<file path="config.mk">
export PLATFORM = ihp-sg13g2
export DESIGN_NAME = spi_master_cmd_data_flat
export DESIGN_NICKNAME = d
export VERILOG_FILES = /design/src/rtl/spi_master_cmd_data_if.sv /design/src/rtl/spi_master_cmd_data.sv /design/src/flat_wrapper.sv
export SDC_FILE = /design/constraint.sdc
export NUM_CORES = 1
export LEC_CHECK = 0
export ABC_AREA = 1
export BUFFER_PORTS_ARGS = -buffer_cell sg13g2_buf_2
export CORE_AREA = 22 22 137 151
export CTS_CLUSTER_SIZE = 6
export DETAILED_ROUTE_END_ITERATION = 8
export DIE_AREA = 0 0 159 173
export GPL_ROUTABILITY_DRIVEN = 0
export GPL_TIMING_DRIVEN = 0
export PLACE_DENSITY_LB_ADDON = 0.15
export SYNTH_ARGS = -nofsm -noshare
export SYNTH_HDL_FRONTEND = slang
export SYNTH_SLANG_ARGS = --single-unit
</file>
<file path="constraint.sdc">
create_clock -name clk -period 3.2 [get_ports clk]
set_clock_uncertainty 0.2 [all_clocks]
set_input_delay 0.16 -clock clk [delete_from_list [all_inputs] [get_ports clk]]
set_output_delay 0.16 -clock clk [all_outputs]
set_load 0.01 [all_outputs]
</file>
<file path="src/rtl/spi_master_cmd_data_if.sv">
// Control-side bundle for spi_master_cmd_data: request handshake, command/data words and completion.
// skip_cmd exists only when SPI_MASTER_SKIP_CMD_EN is defined.
interface spi_master_cmd_data_if #(
    parameter int width_cmd  = 8,
    parameter int width_data = 16
);
    logic                  start;
    logic [width_cmd-1:0]  cmd_in;
    logic [width_data-1:0] data_in;
    logic [width_data-1:0] data_out;
    logic                  busy;
    logic                  done;
`ifdef SPI_MASTER_SKIP_CMD_EN
    logic                  skip_cmd;

    modport master (output start, cmd_in, data_in, skip_cmd, input data_out, busy, done);
    modport slave  (input start, cmd_in, data_in, skip_cmd, output data_out, busy, done);
`else
    modport master (output start, cmd_in, data_in, input data_out, busy, done);
    modport slave  (input start, cmd_in, data_in, output data_out, busy, done);
`endif
endinterface

</file>
<file path="src/rtl/spi_master_cmd_data.sv">
// SPI mode-0 master for a two-chip-select slave: command word on spi_cs_cmd, then full-duplex data on spi_cs_data.
// Optional SPI_MASTER_SKIP_CMD_EN adds ctrl.skip_cmd to run a data-only transaction.
module spi_master_cmd_data #(
    parameter int width_cmd  = 8,
    parameter int width_data = 16,
    parameter int CLK_DIV    = 4
) (
    input  logic                 clk,
    input  logic                 rst_n,
    spi_master_cmd_data_if.slave ctrl,
    output logic                 spi_scl,
    output logic                 spi_sdo,
    input  logic                 spi_sdi,
    output logic                 spi_cs_cmd,
    output logic                 spi_cs_data
);
    localparam int MAX_W = (width_cmd > width_data) ? width_cmd : width_data;
    localparam int CNT_W = (MAX_W > 2) ? $clog2(MAX_W) : 1;
    localparam int TMR_W = $clog2(2 * CLK_DIV);
    localparam logic [CNT_W-1:0] CMD_LAST  = CNT_W'(width_cmd - 1);
    localparam logic [CNT_W-1:0] DATA_LAST = CNT_W'(width_data - 1);
    localparam logic [TMR_W-1:0] HALF_END  = TMR_W'(CLK_DIV - 1);
    localparam logic [TMR_W-1:0] GAP_END   = TMR_W'(2 * CLK_DIV - 1);

    typedef enum logic [3:0] {
        IDLE, CMD_SETUP, CMD_SHIFT, CMD_HOLD, GAP,
        DATA_SETUP, DATA_SHIFT, DATA_HOLD, DONE
    } state_t;

    state_t                state_q, state_d;
    logic [TMR_W-1:0]      timer_q, timer_d;
    logic [CNT_W-1:0]      bit_q, bit_d;
    logic [width_cmd-1:0]  cmd_sr_q, cmd_sr_d;
    logic [width_data-1:0] dat_sr_q, dat_sr_d;
    logic [width_data-1:0] rx_q, rx_d;
    logic [width_data-1:0] dout_q, dout_d;
    logic                  busy_q, busy_d;
    logic                  done_q, done_d;
    logic                  scl_q, scl_d;
    logic                  sdo_q, sdo_d;
    logic                  cs_cmd_q, cs_cmd_d;
    logic                  cs_dat_q, cs_dat_d;

    logic skip;
    logic half_end;
    logic gap_end;
    logic last_bit;

`ifdef SPI_MASTER_SKIP_CMD_EN
    assign skip = ctrl.skip_cmd;
`else
    assign skip = 1'b0;
`endif

    assign half_end = (timer_q == HALF_END);
    assign gap_end  = (timer_q == GAP_END);
    assign last_bit = (bit_q == '0);

    always_ff @(posedge clk or negedge rst_n) begin
        if (!rst_n) begin
            state_q  <= IDLE;
            timer_q  <= '0;
            bit_q    <= '0;
            cmd_sr_q <= '0;
            dat_sr_q <= '0;
            rx_q     <= '0;
            dout_q   <= '0;
            busy_q   <= 1'b0;
            done_q   <= 1'b0;
            scl_q    <= 1'b0;
            sdo_q    <= 1'b0;
            cs_cmd_q <= 1'b1;
            cs_dat_q <= 1'b1;
        end else begin
            state_q  <= state_d;
            timer_q  <= timer_d;
            bit_q    <= bit_d;
            cmd_sr_q <= cmd_sr_d;
            dat_sr_q <= dat_sr_d;
            rx_q     <= rx_d;
            dout_q   <= dout_d;
            busy_q   <= busy_d;
            done_q   <= done_d;
            scl_q    <= scl_d;
            sdo_q    <= sdo_d;
            cs_cmd_q <= cs_cmd_d;
            cs_dat_q <= cs_dat_d;
        end
    end

    // The timer restarts at every state change and at every SCL edge inside a shift state.
    always_comb begin
        state_d = state_q;
        timer_d = timer_q + 1'b1;
        case (state_q)
            IDLE: begin
                timer_d = '0;
                if (ctrl.start) state_d = skip ? DATA_SETUP : CMD_SETUP;
            end
            CMD_SETUP: if (half_end) begin
                state_d = CMD_SHIFT;
                timer_d = '0;
            end
            CMD_SHIFT: if (half_end) begin
                timer_d = '0;
                if (scl_q && last_bit) state_d = CMD_HOLD;
            end
            CMD_HOLD: if (half_end) begin
                state_d = GAP;
                timer_d = '0;
            end
            GAP: if (gap_end) begin
                state_d = DATA_SETUP;
                timer_d = '0;
            end
            DATA_SETUP: if (half_end) begin
                state_d = DATA_SHIFT;
                timer_d = '0;
            end
            DATA_SHIFT: if (half_end) begin
                timer_d = '0;
                if (scl_q && last_bit) state_d = DATA_HOLD;
            end
            DATA_HOLD: if (half_end) begin
                state_d = DONE;
                timer_d = '0;
            end
            DONE: begin
                state_d = IDLE;
                timer_d = '0;
            end
            default: begin
                state_d = IDLE;
                timer_d = '0;
            end
        endcase
    end

    always_comb begin
        bit_d    = bit_q;
        cmd_sr_d = cmd_sr_q;
        dat_sr_d = dat_sr_q;
        rx_d     = rx_q;
        dout_d   = dout_q;
        busy_d   = busy_q;
        done_d   = done_q;
        scl_d    = scl_q;
        sdo_d    = sdo_q;
        cs_cmd_d = cs_cmd_q;
        cs_dat_d = cs_dat_q;
        case (state_q)
            IDLE: if (ctrl.start) begin
                busy_d   = 1'b1;
                cmd_sr_d = ctrl.cmd_in;
                dat_sr_d = ctrl.data_in;
                if (skip) begin
                    cs_dat_d = 1'b0;
                    sdo_d    = ctrl.data_in[width_data-1];
                    bit_d    = DATA_LAST;
                end else begin
                    cs_cmd_d = 1'b0;
                    sdo_d    = ctrl.cmd_in[width_cmd-1];
                    bit_d    = CMD_LAST;
                end
            end
            CMD_SHIFT: if (half_end) begin
                if (!scl_q) begin
                    scl_d = 1'b1;
                end else begin
                    scl_d = 1'b0;
                    if (last_bit) begin
                        sdo_d = 1'b0;
                    end else begin
                        bit_d    = bit_q - 1'b1;
                        cmd_sr_d = {cmd_sr_q[width_cmd-2:0], 1'b0};
                        sdo_d    = cmd_sr_q[width_cmd-2];
                    end
                end
            end
            CMD_HOLD: if (half_end) cs_cmd_d = 1'b1;
            GAP: if (gap_end) begin
                cs_dat_d = 1'b0;
                sdo_d    = dat_sr_q[width_data-1];
                bit_d    = DATA_LAST;
            end
            DATA_SHIFT: if (half_end) begin
                if (!scl_q) begin
                    scl_d = 1'b1;
                    rx_d  = {rx_q[width_data-2:0], spi_sdi};
                end else begin
                    scl_d = 1'b0;
                    if (last_bit) begin
                        sdo_d = 1'b0;
                    end else begin
                        bit_d    = bit_q - 1'b1;
                        dat_sr_d = {dat_sr_q[width_data-2:0], 1'b0};
                        sdo_d    = dat_sr_q[width_data-2];
                    end
                end
            end
            DATA_HOLD: if (half_end) begin
                cs_dat_d = 1'b1;
                dout_d   = rx_q;
                done_d   = 1'b1;
            end
            DONE: begin
                done_d = 1'b0;
                busy_d = 1'b0;
            end
            default: ;
        endcase
    end

    assign spi_scl       = scl_q;
    assign spi_sdo       = sdo_q;
    assign spi_cs_cmd    = cs_cmd_q;
    assign spi_cs_data   = cs_dat_q;
    assign ctrl.busy     = busy_q;
    assign ctrl.done     = done_q;
    assign ctrl.data_out = dout_q;
endmodule

</file>
<file path="src/flat_wrapper.sv">
// flat-port wrapper written by rule: the top's interface ports become plain ports
module spi_master_cmd_data_flat 
#(
    parameter int width_cmd  = 8,
    parameter int width_data = 16,
    parameter int CLK_DIV    = 4
)
  (clk, rst_n, spi_scl, spi_sdo, spi_sdi, spi_cs_cmd, spi_cs_data, ctrl_start, ctrl_cmd_in, ctrl_data_in, ctrl_data_out, ctrl_busy, ctrl_done);
  spi_master_cmd_data_if #(.width_cmd(width_cmd), .width_data(width_data)) ctrl_i ();
  input  logic clk;
  input  logic rst_n;
  output logic spi_scl;
  output logic spi_sdo;
  input  logic spi_sdi;
  output logic spi_cs_cmd;
  output logic spi_cs_data;
  input wire logic [$bits(ctrl_i.start)-1:0] ctrl_start;
  input wire logic [$bits(ctrl_i.cmd_in)-1:0] ctrl_cmd_in;
  input wire logic [$bits(ctrl_i.data_in)-1:0] ctrl_data_in;
  output wire logic [$bits(ctrl_i.data_out)-1:0] ctrl_data_out;
  output wire logic [$bits(ctrl_i.busy)-1:0] ctrl_busy;
  output wire logic [$bits(ctrl_i.done)-1:0] ctrl_done;
  assign ctrl_i.start = ctrl_start;
  assign ctrl_i.cmd_in = ctrl_cmd_in;
  assign ctrl_i.data_in = ctrl_data_in;
  assign ctrl_data_out = ctrl_i.data_out;
  assign ctrl_busy = ctrl_i.busy;
  assign ctrl_done = ctrl_i.done;
  spi_master_cmd_data #(.width_cmd(width_cmd), .width_data(width_data), .CLK_DIV(CLK_DIV)) u_core (.clk(clk), .rst_n(rst_n), .ctrl(ctrl_i), .spi_scl(spi_scl), .spi_sdo(spi_sdo), .spi_sdi(spi_sdi), .spi_cs_cmd(spi_cs_cmd), .spi_cs_data(spi_cs_data));
endmodule
</file>
==> impl_metrics.tcl, run 1 <==
set metrics [dict create \
    fin_setup_tns_ps 0 \
    max_stage_delay_ps 390 \
    endpoint_kind "flop" \
    drt-total-wl_mm 12.06 \
    wl_per_cell_um 22.92 \
    slowest_stage "dlygate4sd3_1" \
    std_cell_rows 33 \
    ff2ff_path_depth 10 \
    drc 0 \
    drtPass1Iterations 4 \
    grt_pass1_wl_mm 19.74 \
    clk_pin_slew_ps 30 \
    cts_max_level 4 \
    synth-compound-area-share 0.1215 \
    yosysSeqAreaShare 0.5520 \
    yosys_warnings 1 \
    arrival_ps 1940 \
    ios 50 \
    dr.first_iter.drc_count 192 \
    maxCapViolations 0 \
    layout-area-overhead-vs-synth_pct 24.02 \
    ant_nets 0 \
    cp_data_required_time_ps 3210 \
    hold_depth 2 \
    p_total_mw 3.315 \
    rsz0062_at_grt "false" \
    netlist_area_um2 6390 \
    outcome "finished, violations left" \
    cts-root-buf "buf_4" \
    tap_cells 0 \
    path_class "reg -> reg" \
    cp_common_cell "nor2_2" \
    relSlewSlack 0.9005 \
    final_layout_size_suffix_gt1_frac 0.2243 \
    hold_path_class "reg -> reg" \
    antenna_found_initial 0 \
    drt-vias-per-instance 5.719 \
    synth_top_area_cell "dfrbpq_1" \
    die-width_um 159 \
    dieHeight_um 173 \
    nets 548 \
    crit_chain "nor2_2 -> nand3_1 -> nand2_2 -> nor2_2 -> nor2_2 -> buf_8 -> buf_1 -> nand2_2 -> o21ai_1 -> dlygate4sd3_1" \
    synthMuxAreaShare 0.002839 \
    die-area_um2 27510 \
    grt_pass1_vias 3124 \
    place_ws_ps 1629 \
    synth_area_leaders "dfrbpq_1 55%, o21ai_1 8.7%, nand2_1 8.4%, nand2_2 3.6%, nor2_1 3.4%" \
    start_util 0.4466 \
    clk_latency_ps 330 \
    violations "max-fanout violations" \
    vdd_drop_max_mv 4.769 \
    tightestPinTransition_ps 249.5 \
    synth_cell_types 24 \
    finalHoldViolations 0 \
    yosysTopAreaCellShare 0.5520 \
    critPathMaxFanout 8 \
    cts_resized 0 \
    syn_avg_cell_area_um2 16.06 \
    core_um2 14310 \
    drv_fanout 1 \
    period_share 0.6021 \
    clk_path_buf_depth 2 \
    crit_path_start_kind "flop" \
    synthCells 398 \
    power_density_nw_per_um2 418.3 \
    synth-simple-area-share 0.2433 \
    fill_cells 807 \
    cts_tree "built" \
    diodes 0 \
    synth_seq_cells 72 \
    setup_viol 0 \
    clock-sinks 72 \
    final.setup.worst_slack_ps 1273 \
    vias 3008 \
    grt_use_total 0.06234 \
    cts_buffers 17 \
    hpwl_mm 9.092 \
    synth-xor-area-share 0.002271 \
    grt-ovfl-total 0 \
    io_buffers 49 \
    drv_slew 0 \
    synth_comb_area_leader "simple AND/OR/NAND/NOR gates" \
    synth_nets 426 \
    max_freq_mhz 519.0 \
    p_leak_nw 450.2 \
    grt_max_degree 17 \
    timing.final.crit_period_ps 1927 \
]
cells in the mapped netlist:
cell      count
nand2_1      74
xnor2_1       1
mux2_1        1
nand4_1       1
nand2_2      21
a22oi_1       1
buf_8         8
nor2b_1       2
nor3_1        3
and2_1        1
a21o_1        1
o21ai_1      61
inv_1        38
a21oi_1      22
nor2_2       12
nor3_2        3
buf_4         4
nand2b_1     19
inv_2         3
nand3_1      17
buf_2         1
nor2_1       30
buf_1         2
dfrbpq_1     72
registers in the layout, indices dropped and copies added (netlist names), 3 cells and up:
signal / count
u_core.state_q: 4
u_core.timer_q: 3
u_core.ctrl.data_out: 16
u_core.cmd_sr_q: 7
u_core.bit_q: 4
u_core.dat_sr_q: 16
u_core.rx_q: 16
cell usage in the layout, fill, tap and decap left out, drive strengths merged:
cell type	instances
o21ai	61
nand4	1
nand2b	19
a22oi	1
dfrbpq	72
inv	49
xnor2	1
and2	1
a21oi	22
nor2	42
dlygate4sd3	29
mux2	1
a21o	1
buf	106
nand3	17
nor2b	2
nand2	95
nor3	6
worst paths after layout:
kind / startpoint / end / slack [ps]
max: u_core.bit_q[0] / u_core.dat_sr_q[0] / 1270
min: u_core.spi_cs_data / u_core.spi_cs_data / 90
max reg2reg: u_core.bit_q[0] / u_core.dat_sr_q[0] / 1270
min reg2reg: u_core.spi_cs_data / u_core.spi_cs_data / 90
max in group asynchronous: rst_n / u_core.bit_q[2] / 2090
min in group asynchronous: rst_n / u_core.dat_sr_q[9] / 350
cell type report:
class / count / area (µm²) / share of cell area
inverter: 41 / 228.6 / 0.02885
timing repair buffer: 103 / 1100 / 0.1387
sequential: 72 / 3527 / 0.4451
multi-input combinational: 270 / 2364 / 0.2983
clock inverter: 8 / 43.55 / 0.005495
clock buffer: 17 / 391.9 / 0.04945
buffer: 15 / 270.3 / 0.03411
power breakdown:
group / total [mW] / switching, mW / internal, mW
Sequential: 1.82 / 0.139 / 1.68
Clock: 0.628 / 0.244 / 0.384
Combinational: 0.871 / 0.497 / 0.373
stage by stage:
step                      hold slack [ps]  cells  instance area, µm²  utilization
after CTS                           89.88    526                7925       0.5538
after global placement              76.20    447                6835       0.4776
final                               85.98    526                7925       0.5538
after detailed placement            79.65    472                7016       0.4903
after floorplan                     57.01    398                6390            -
after global routing                99.25    526                7925       0.5538
per-layer routing:
metal	wire [µm]	GRT usage
Metal2	6762	0.1632
Metal3	5116	0.09403
Metal4	136	0.0001629
Metal5	41	0
kinds of logic (layout without fill, tap and decap cells):
family / after synthesis / count (layout)
DFF: 72 / 72
buffers and inverters: 56 / 184
muxes: 1 / 1
xor gates and xnor gates: 1 / 1
AOI/OAI and AO/OA: 85 / 85
and+or+nand+nor: 183 / 183
repair_timing:
| item | in CTS | in global routing |
|---|---|---|
| setup buffers | 0 | 0 |
| endpoints found under the hold margin | 29 | 0 |
| hold buffers | 29 | 0 |
critical path: cells and delay by family (launching register included):
kind / cells / cell delay [ps]
flops: 1 / 200
simple gates: 6 / 620
compound gates: 1 / 50
buf+inv: 3 / 730
Note: power is estimated with default switching activity, not from simulation.
==> run 2, diff against run 1 <==
- ABC_AREA: 1 -> 0
- CORE_AREA: 22 22 137 151 -> 22 22 134 148
- DIE_AREA: 0 0 159 173 -> 0 0 156 170
- clock period: 3.2 -> 1.77 ns (I/O delays scaled with it)
==> run 2 against run 1 <==
Effect of this change:
- the run still ends with max-fanout violations unresolved
- maximum frequency increased by 18%
- clock power is 78% higher
- wire length shrank 13%
- synthesized cell count is 32% lower
- register-to-register slack got worse by 1100 ps
- setup slack worse by 1100 ps
- non-clock buffer count rose by 9
- largest cell class unchanged
==> impl_metrics.tcl, run 2 <==
set metrics [dict create \
    outcome "finished, violations left" \
    violations "max-fanout violations" \
    p_total_mw 3.400 \
    core_um2 13950 \
    period_share 0.9236 \
    maxCapViolations 0 \
    placed_cells 343 \
    cts_max_level 4 \
    grt_use_total 0.05698 \
    worstReg2RegStart "u_core.state_q[1]" \
    vdd_drop_max_mv 3.322 \
    fin_setup_tns_ps 0 \
    endpoint_kind "flop" \
    yosys_warnings 1 \
    mostFrequentLayoutCells "75 x mux2_1, 72 x dfrbpq_1, 61 x buf_2" \
    drv_slew 0 \
    final_layout_size_suffix_gt1_frac 0.2228 \
    synth_area_leaders "dfrbpq_1 58%, mux2_1 23%, o21ai_1 2.0%, nor3_1 1.8%, a21oi_1 1.4%" \
    synth_seq_cells 72 \
    synth_cell_types 29 \
    place_ws_ps -220.1 \
    critPathMaxFanout 8 \
    finalHoldViolations 0 \
    stdcell_count 404 \
    cts_buffers 17 \
    finish.utilization 0.5486 \
    drt-vias-per-instance 5.889 \
    wl_per_cell_um 26.02 \
    cts_tree "built" \
    max_freq_mhz 611.7 \
    max_stage_delay_ps 170 \
    ff2ff_path_depth 10 \
    clk_pin_slew_ps 30 \
    drt-total-wl_mm 10.51 \
    crit_path_start_kind "flop" \
    grt-ovfl-total 0 \
    synth_most_common_cell "mux2_1" \
    synth_nets 297 \
    path_class "reg -> reg" \
    cp_data_required_time_ps 1790 \
    dr_wl_metal3_mm 4.689 \
    diodes 0 \
    crit_chain "buf_4 -> buf_2 -> nand3b_1 -> buf_4 -> buf_2 -> o21ai_1 -> buf_4 -> buf_4 -> buf_4 -> mux2_1" \
    relSlewSlack 0.8868 \
    tightestPinTransition_ps 283.9 \
    endpoint "u_core.dat_sr_q[13]" \
    start_util 0.4335 \
    yosysSeqAreaShare 0.5833 \
    grt_pass1_wl_mm 16.59 \
    final_common_cell "mux2_1" \
    grt_max_degree 17 \
    dr.first_iter.drc_count 141 \
    drc 0 \
    drv_fanout 1 \
    slowest_stage "dfrbpq_1" \
    syn_avg_cell_area_um2 22.48 \
    timing.final.crit_period_ps 1635 \
    arrival_ps 1650 \
    grt_pass1_vias 2643 \
    startpoint "u_core.state_q[1]" \
    dieHeight_um 170 \
    metal2_length_mm 5.629 \
    synth_ff_type "dfrbpq_1" \
    power_density_nw_per_um2 444.3 \
    clk_latency_ps 340 \
    final.setup.worst_slack_ps 135.1 \
    r2r-end "u_core.dat_sr_q[13]" \
    rsz0062_at_grt "false" \
    clk_path_buf_depth 2 \
    yosysTopAreaCellShare 0.5833 \
    drtPass1Iterations 4 \
    synth_common_cells "75 x mux2_1, 72 x dfrbpq_1, 13 x o21ai_1, 12 x nor3_1, 10 x nand2_1" \
    wl_metal4_um 188 \
    synthCells 269 \
    clock-sinks 72 \
    netlist_area_um2 6047 \
    io_buffers 49 \
    vias 2379 \
    die-area_um2 26520 \
    synth_top_area_cell "dfrbpq_1" \
    cp_common_cell "buf_4" \
    hold_path_class "reg -> reg" \
    ios 50 \
    reg2reg_slack_ps 140 \
    layout-area-overhead-vs-synth_pct 26.55 \
    p_leak_nw 453.7 \
    die-width_um 156 \
    tap_cells 0 \
    cts-root-buf "buf_4" \
    setup_viol 0 \
    hpwl_mm 7.601 \
    nets 426 \
    ant_nets 0 \
    std_cell_rows 33 \
    antenna_found_initial 0 \
]
-- run 2: cell types whose count changed after synthesis, moves of 16 or more --
| cell | delta |
|---|---|
| nand2b_1 | -16 |
| mux2_1 | +74 |
| inv_1 | -29 |
| o21ai_1 | -48 |
| nand2_1 | -64 |
| nand2_2 | -21 |
| nor2_1 | -23 |
-- run 2: timing repair --
item                                    in CTS  in global routing
hold buffers                                28                  0
endpoints found under the hold margin       31                  0
setup buffers                                2                  6
gates cloned                                 0                  0
endpoints found under the setup margin      25                 23
pin swaps                                    2                  1
resized for setup                            6                  4
-- run 2: cell families after synthesis --
logic type      count (synthesis)  synth area share
flops                          72            0.5833
simple gates                   66            0.1035
buf+inv                        26           0.03900
mux                            75            0.2250
xor+xnor                        2          0.004801
compound gates                 28           0.04438
-- run 2: critical path, delay by kind of cell (launching register included) --
family          cells  cell delay [ps]
simple gates        1              100
buf+inv             7              760
flops               1              170
compound gates      1              120
mux                 1              170
-- run 2: where the power goes --
part | switching, mW | internal [mW] | total, mW
clock | 0.430 | 0.694 | 1.12
combinational | 0.0362 | 0.0572 | 0.0935
sequential | 0.00336 | 2.18 | 2.18
total | 0.470 | 2.93 | 3.40
-- run 2: cell type report --
| class | count | area, µm² |
|---|---|---|
| multi-input cells | 171 | 2295 |
| repair buffers | 110 | 1159 |
| clock inverters | 8 | 43.55 |
| flip-flops and latches | 72 | 3527 |
| plain buffers | 17 | 186.9 |
| inverters | 9 | 48.99 |
| fillers | 715 | 6298 |
| clock buffers | 17 | 391.9 |
-- run 2: how the worst min path moves through the flow --
| stage | from | end | cells after the start | slack [ps] |
|---|---|---|---|---|
| 5_1_grt | spi_sdi | u_core.rx_q[0] | 3 | 100 |
| 2_1_floorplan | rst_n | u_core.bit_q[0] | 0 | -10 |
| 3_5_place_dp | ctrl_cmd_in[0] | u_core.cmd_sr_q[0] | 3 | 70 |
| 3_3_place_gp | ctrl_cmd_in[0] | u_core.cmd_sr_q[0] | 3 | 70 |
| 4_1_cts | u_core.cmd_sr_q[0] | u_core.cmd_sr_q[0] | 2 | 90 |
| 6_report | u_core.cmd_sr_q[0] | u_core.cmd_sr_q[0] | 2 | 80 |
-- run 2: metrics by stage --
step                hold WS [ps]  instance area, µm²
floorplan                 -14.49                6047
CTS                        86.12                7597
global route               96.10                7653
finish                     84.22                7653
global placement           66.23                6492
detailed placement         66.95                6673
-- run 2: metal layers --
layer,up-vias,part of all wire,global-route usage
Metal1,1283,-,-
Metal2,1066,0.54,0.1420
Metal3,28,0.45,0.09176
Metal5,-,0.00029,0
Metal4,2,0.018,0
==> run 3, diff against run 2 <==
- CORE_AREA: 22 22 134 148 -> 18 18 183 104
- DIE_AREA: 0 0 156 170 -> 0 0 201 122
==> run 3 against run 2 <==
Effect of this change:
- the flow still finishes with violations (max-fanout violations)
- maximum frequency fell by 2.1%
- wire length grew 2.4%
- register-to-register slack got worse by 30 ps
- combinational power down 0.5%
- sequential power barely moved
- critical endpoint is now u_core.dat_sr_q[9]
==> impl_metrics.tcl, run 3 (same netlist as run 2, synthesis figures left out) <==
set metrics [dict create \
    grt_pass1_wl_mm 17.11 \
    place_ws_ps -301.7 \
    hold_depth 2 \
    setup_viol 0 \
    grt_max_degree 17 \
    p_leak_nw 426.7 \
    hold_start "u_core.cmd_sr_q[0]" \
    cp_common_cell "buf_4" \
    clk_latency_ps 290 \
    period_share 0.9430 \
    dr.first_iter.drc_count 136 \
    critPathMaxFanout 8 \
    metal2_length_mm 4.946 \
    r2r-end "u_core.dat_sr_q[9]" \
    rsz0062_at_grt "false" \
    arrival_ps 1640 \
    ios 50 \
    path_buf_inv 5 \
    wl_per_cell_um 26.92 \
    maxCapViolations 0 \
    crit_chain "buf_2 -> buf_1 -> nor4_1 -> or3_1 -> o21ai_1 -> buf_4 -> buf_4 -> buf_4 -> mux2_1" \
    final.setup.worst_slack_ps 100.8 \
    grt_use_total 0.06377 \
    core_um2 13690 \
    cp_data_required_time_ps 1740 \
    clk_path_buf_depth 2 \
    hpwl_mm 8.078 \
    timing.final.crit_period_ps 1669 \
    ant_nets 0 \
    drtPass1Iterations 4 \
    tightestPinTransition_ps 343.1 \
    drt-total-wl_mm 10.77 \
    start_util 0.4417 \
    relSlewSlack 0.8632 \
    path_class "reg -> reg" \
    clk_pin_slew_ps 30 \
    mostFrequentLayoutCells "75 x mux2_1, 72 x dfrbpq_1, 60 x buf_2" \
    violations "max-fanout violations" \
    antenna_found_initial 0 \
    final_layout_size_suffix_gt1_frac 0.2275 \
    whs_ps 89.07 \
    nets 422 \
    die-width_um 201 \
    tap_cells 0 \
    clock-sinks 72 \
    drc 0 \
    layout-area-overhead-vs-synth_pct 32.19 \
    endpoint "u_core.dat_sr_q[9]" \
    worstReg2RegStart "u_core.bit_q[0]" \
    cts_max_level 4 \
    max_stage_delay_ps 340 \
    grt_pass1_vias 2705 \
    dieHeight_um 122 \
    vdd_drop_max_mv 5.352 \
    ff2ff_path_depth 9 \
    fin_setup_tns_ps 0 \
    cts_tree "built" \
    power_density_nw_per_um2 523.3 \
    final_common_cell "mux2_1" \
    wl_metal4_um 116 \
    io_buffers 49 \
    drv_fanout 1 \
    endpoint_kind "flop" \
    hold_path_class "reg -> reg" \
    crit_path_start_kind "flop" \
    std_cell_rows 22 \
    dr_wl_metal3_mm 5.704 \
    grt-ovfl-total 0 \
    worst-path-stages 9 \
    cts-root-buf "buf_8" \
    drv_slew 0 \
    cts_buffers 17 \
    slowest_stage "nor4_1" \
    startpoint "u_core.bit_q[0]" \
    crit_family "simple AND/OR/NAND/NOR gates" \
    outcome "finished, violations left" \
    die-area_um2 24520 \
    drt-vias-per-instance 5.938 \
    finalHoldViolations 0 \
    diodes 0 \
    vias 2375 \
    max_freq_mhz 599.1 \
    reg2reg_slack_ps 100 \
]
-- run 3: changes by cell type in the layout (fill, tap and decap cells not counted) --
cell	delta
buf_2	-1
buf_8	-15
buf_16	+16
buf_4	+1
buf_1	-5
-- run 3: worst min path at each step --
stage | endpoint | slack, ps
after floorplan | u_core.bit_q[0] | -10
after global placement | u_core.cmd_sr_q[0] | 70
after detailed placement | u_core.cmd_sr_q[0] | 80
after CTS | u_core.cmd_sr_q[0] | 90
after global routing | u_core.cmd_sr_q[0] | 110
final | u_core.cmd_sr_q[0] | 90
-- run 3: metal layers --
layer	part of all wire	track usage
Metal5	0	0
Metal4	0.011	0.0005643
Metal3	0.53	0.1233
Metal2	0.46	0.1317
-- run 3: timing repair --
| item | CTS | global route |
|---|---|---|
| endpoints found under the setup margin | 28 | 16 |
| pin swaps | 2 | 0 |
| hold buffers | 28 | 0 |
| resized for setup | 8 | 5 |
| hold endpoints to repair | 28 | 0 |
| setup buffers | 2 | 2 |
-- run 3: cell type report --
type	count	area, µm²
clock buffers	17	749.3
plain buffers	17	186.9
clock inverters	8	43.55
inverters	9	48.99
repair buffers	106	1143
fillers	669	5697
multi-input cells	171	2295
flip-flops and latches	72	3527
-- run 3: power by group --
group | internal (mW) | switching, mW | total, mW
registers | 2.18 | 0.00354 | 2.19
clock network | 1.36 | 0.541 | 1.90
logic | 0.0572 | 0.0358 | 0.0930
total | 3.60 | 0.580 | 4.18
-- run 3: metrics by stage --
stage	utilization	std cells	power, mW	instance area (µm²)
6_report	0.5839	400	4.183	7994
2_1_floorplan	-	269	2.212	6047
3_5_place_dp	0.4874	343	2.261	6673
3_3_place_gp	0.4742	318	2.256	6492
4_1_cts	0.5814	398	4.212	7960
5_1_grt	0.5839	400	4.279	7994
-- run 3: tightest hold or removal path: cells and delay by family (launching register included) --
family	cells	cell delay [ps]
compound gates	1	40
flops	1	180
simple gates	1	40
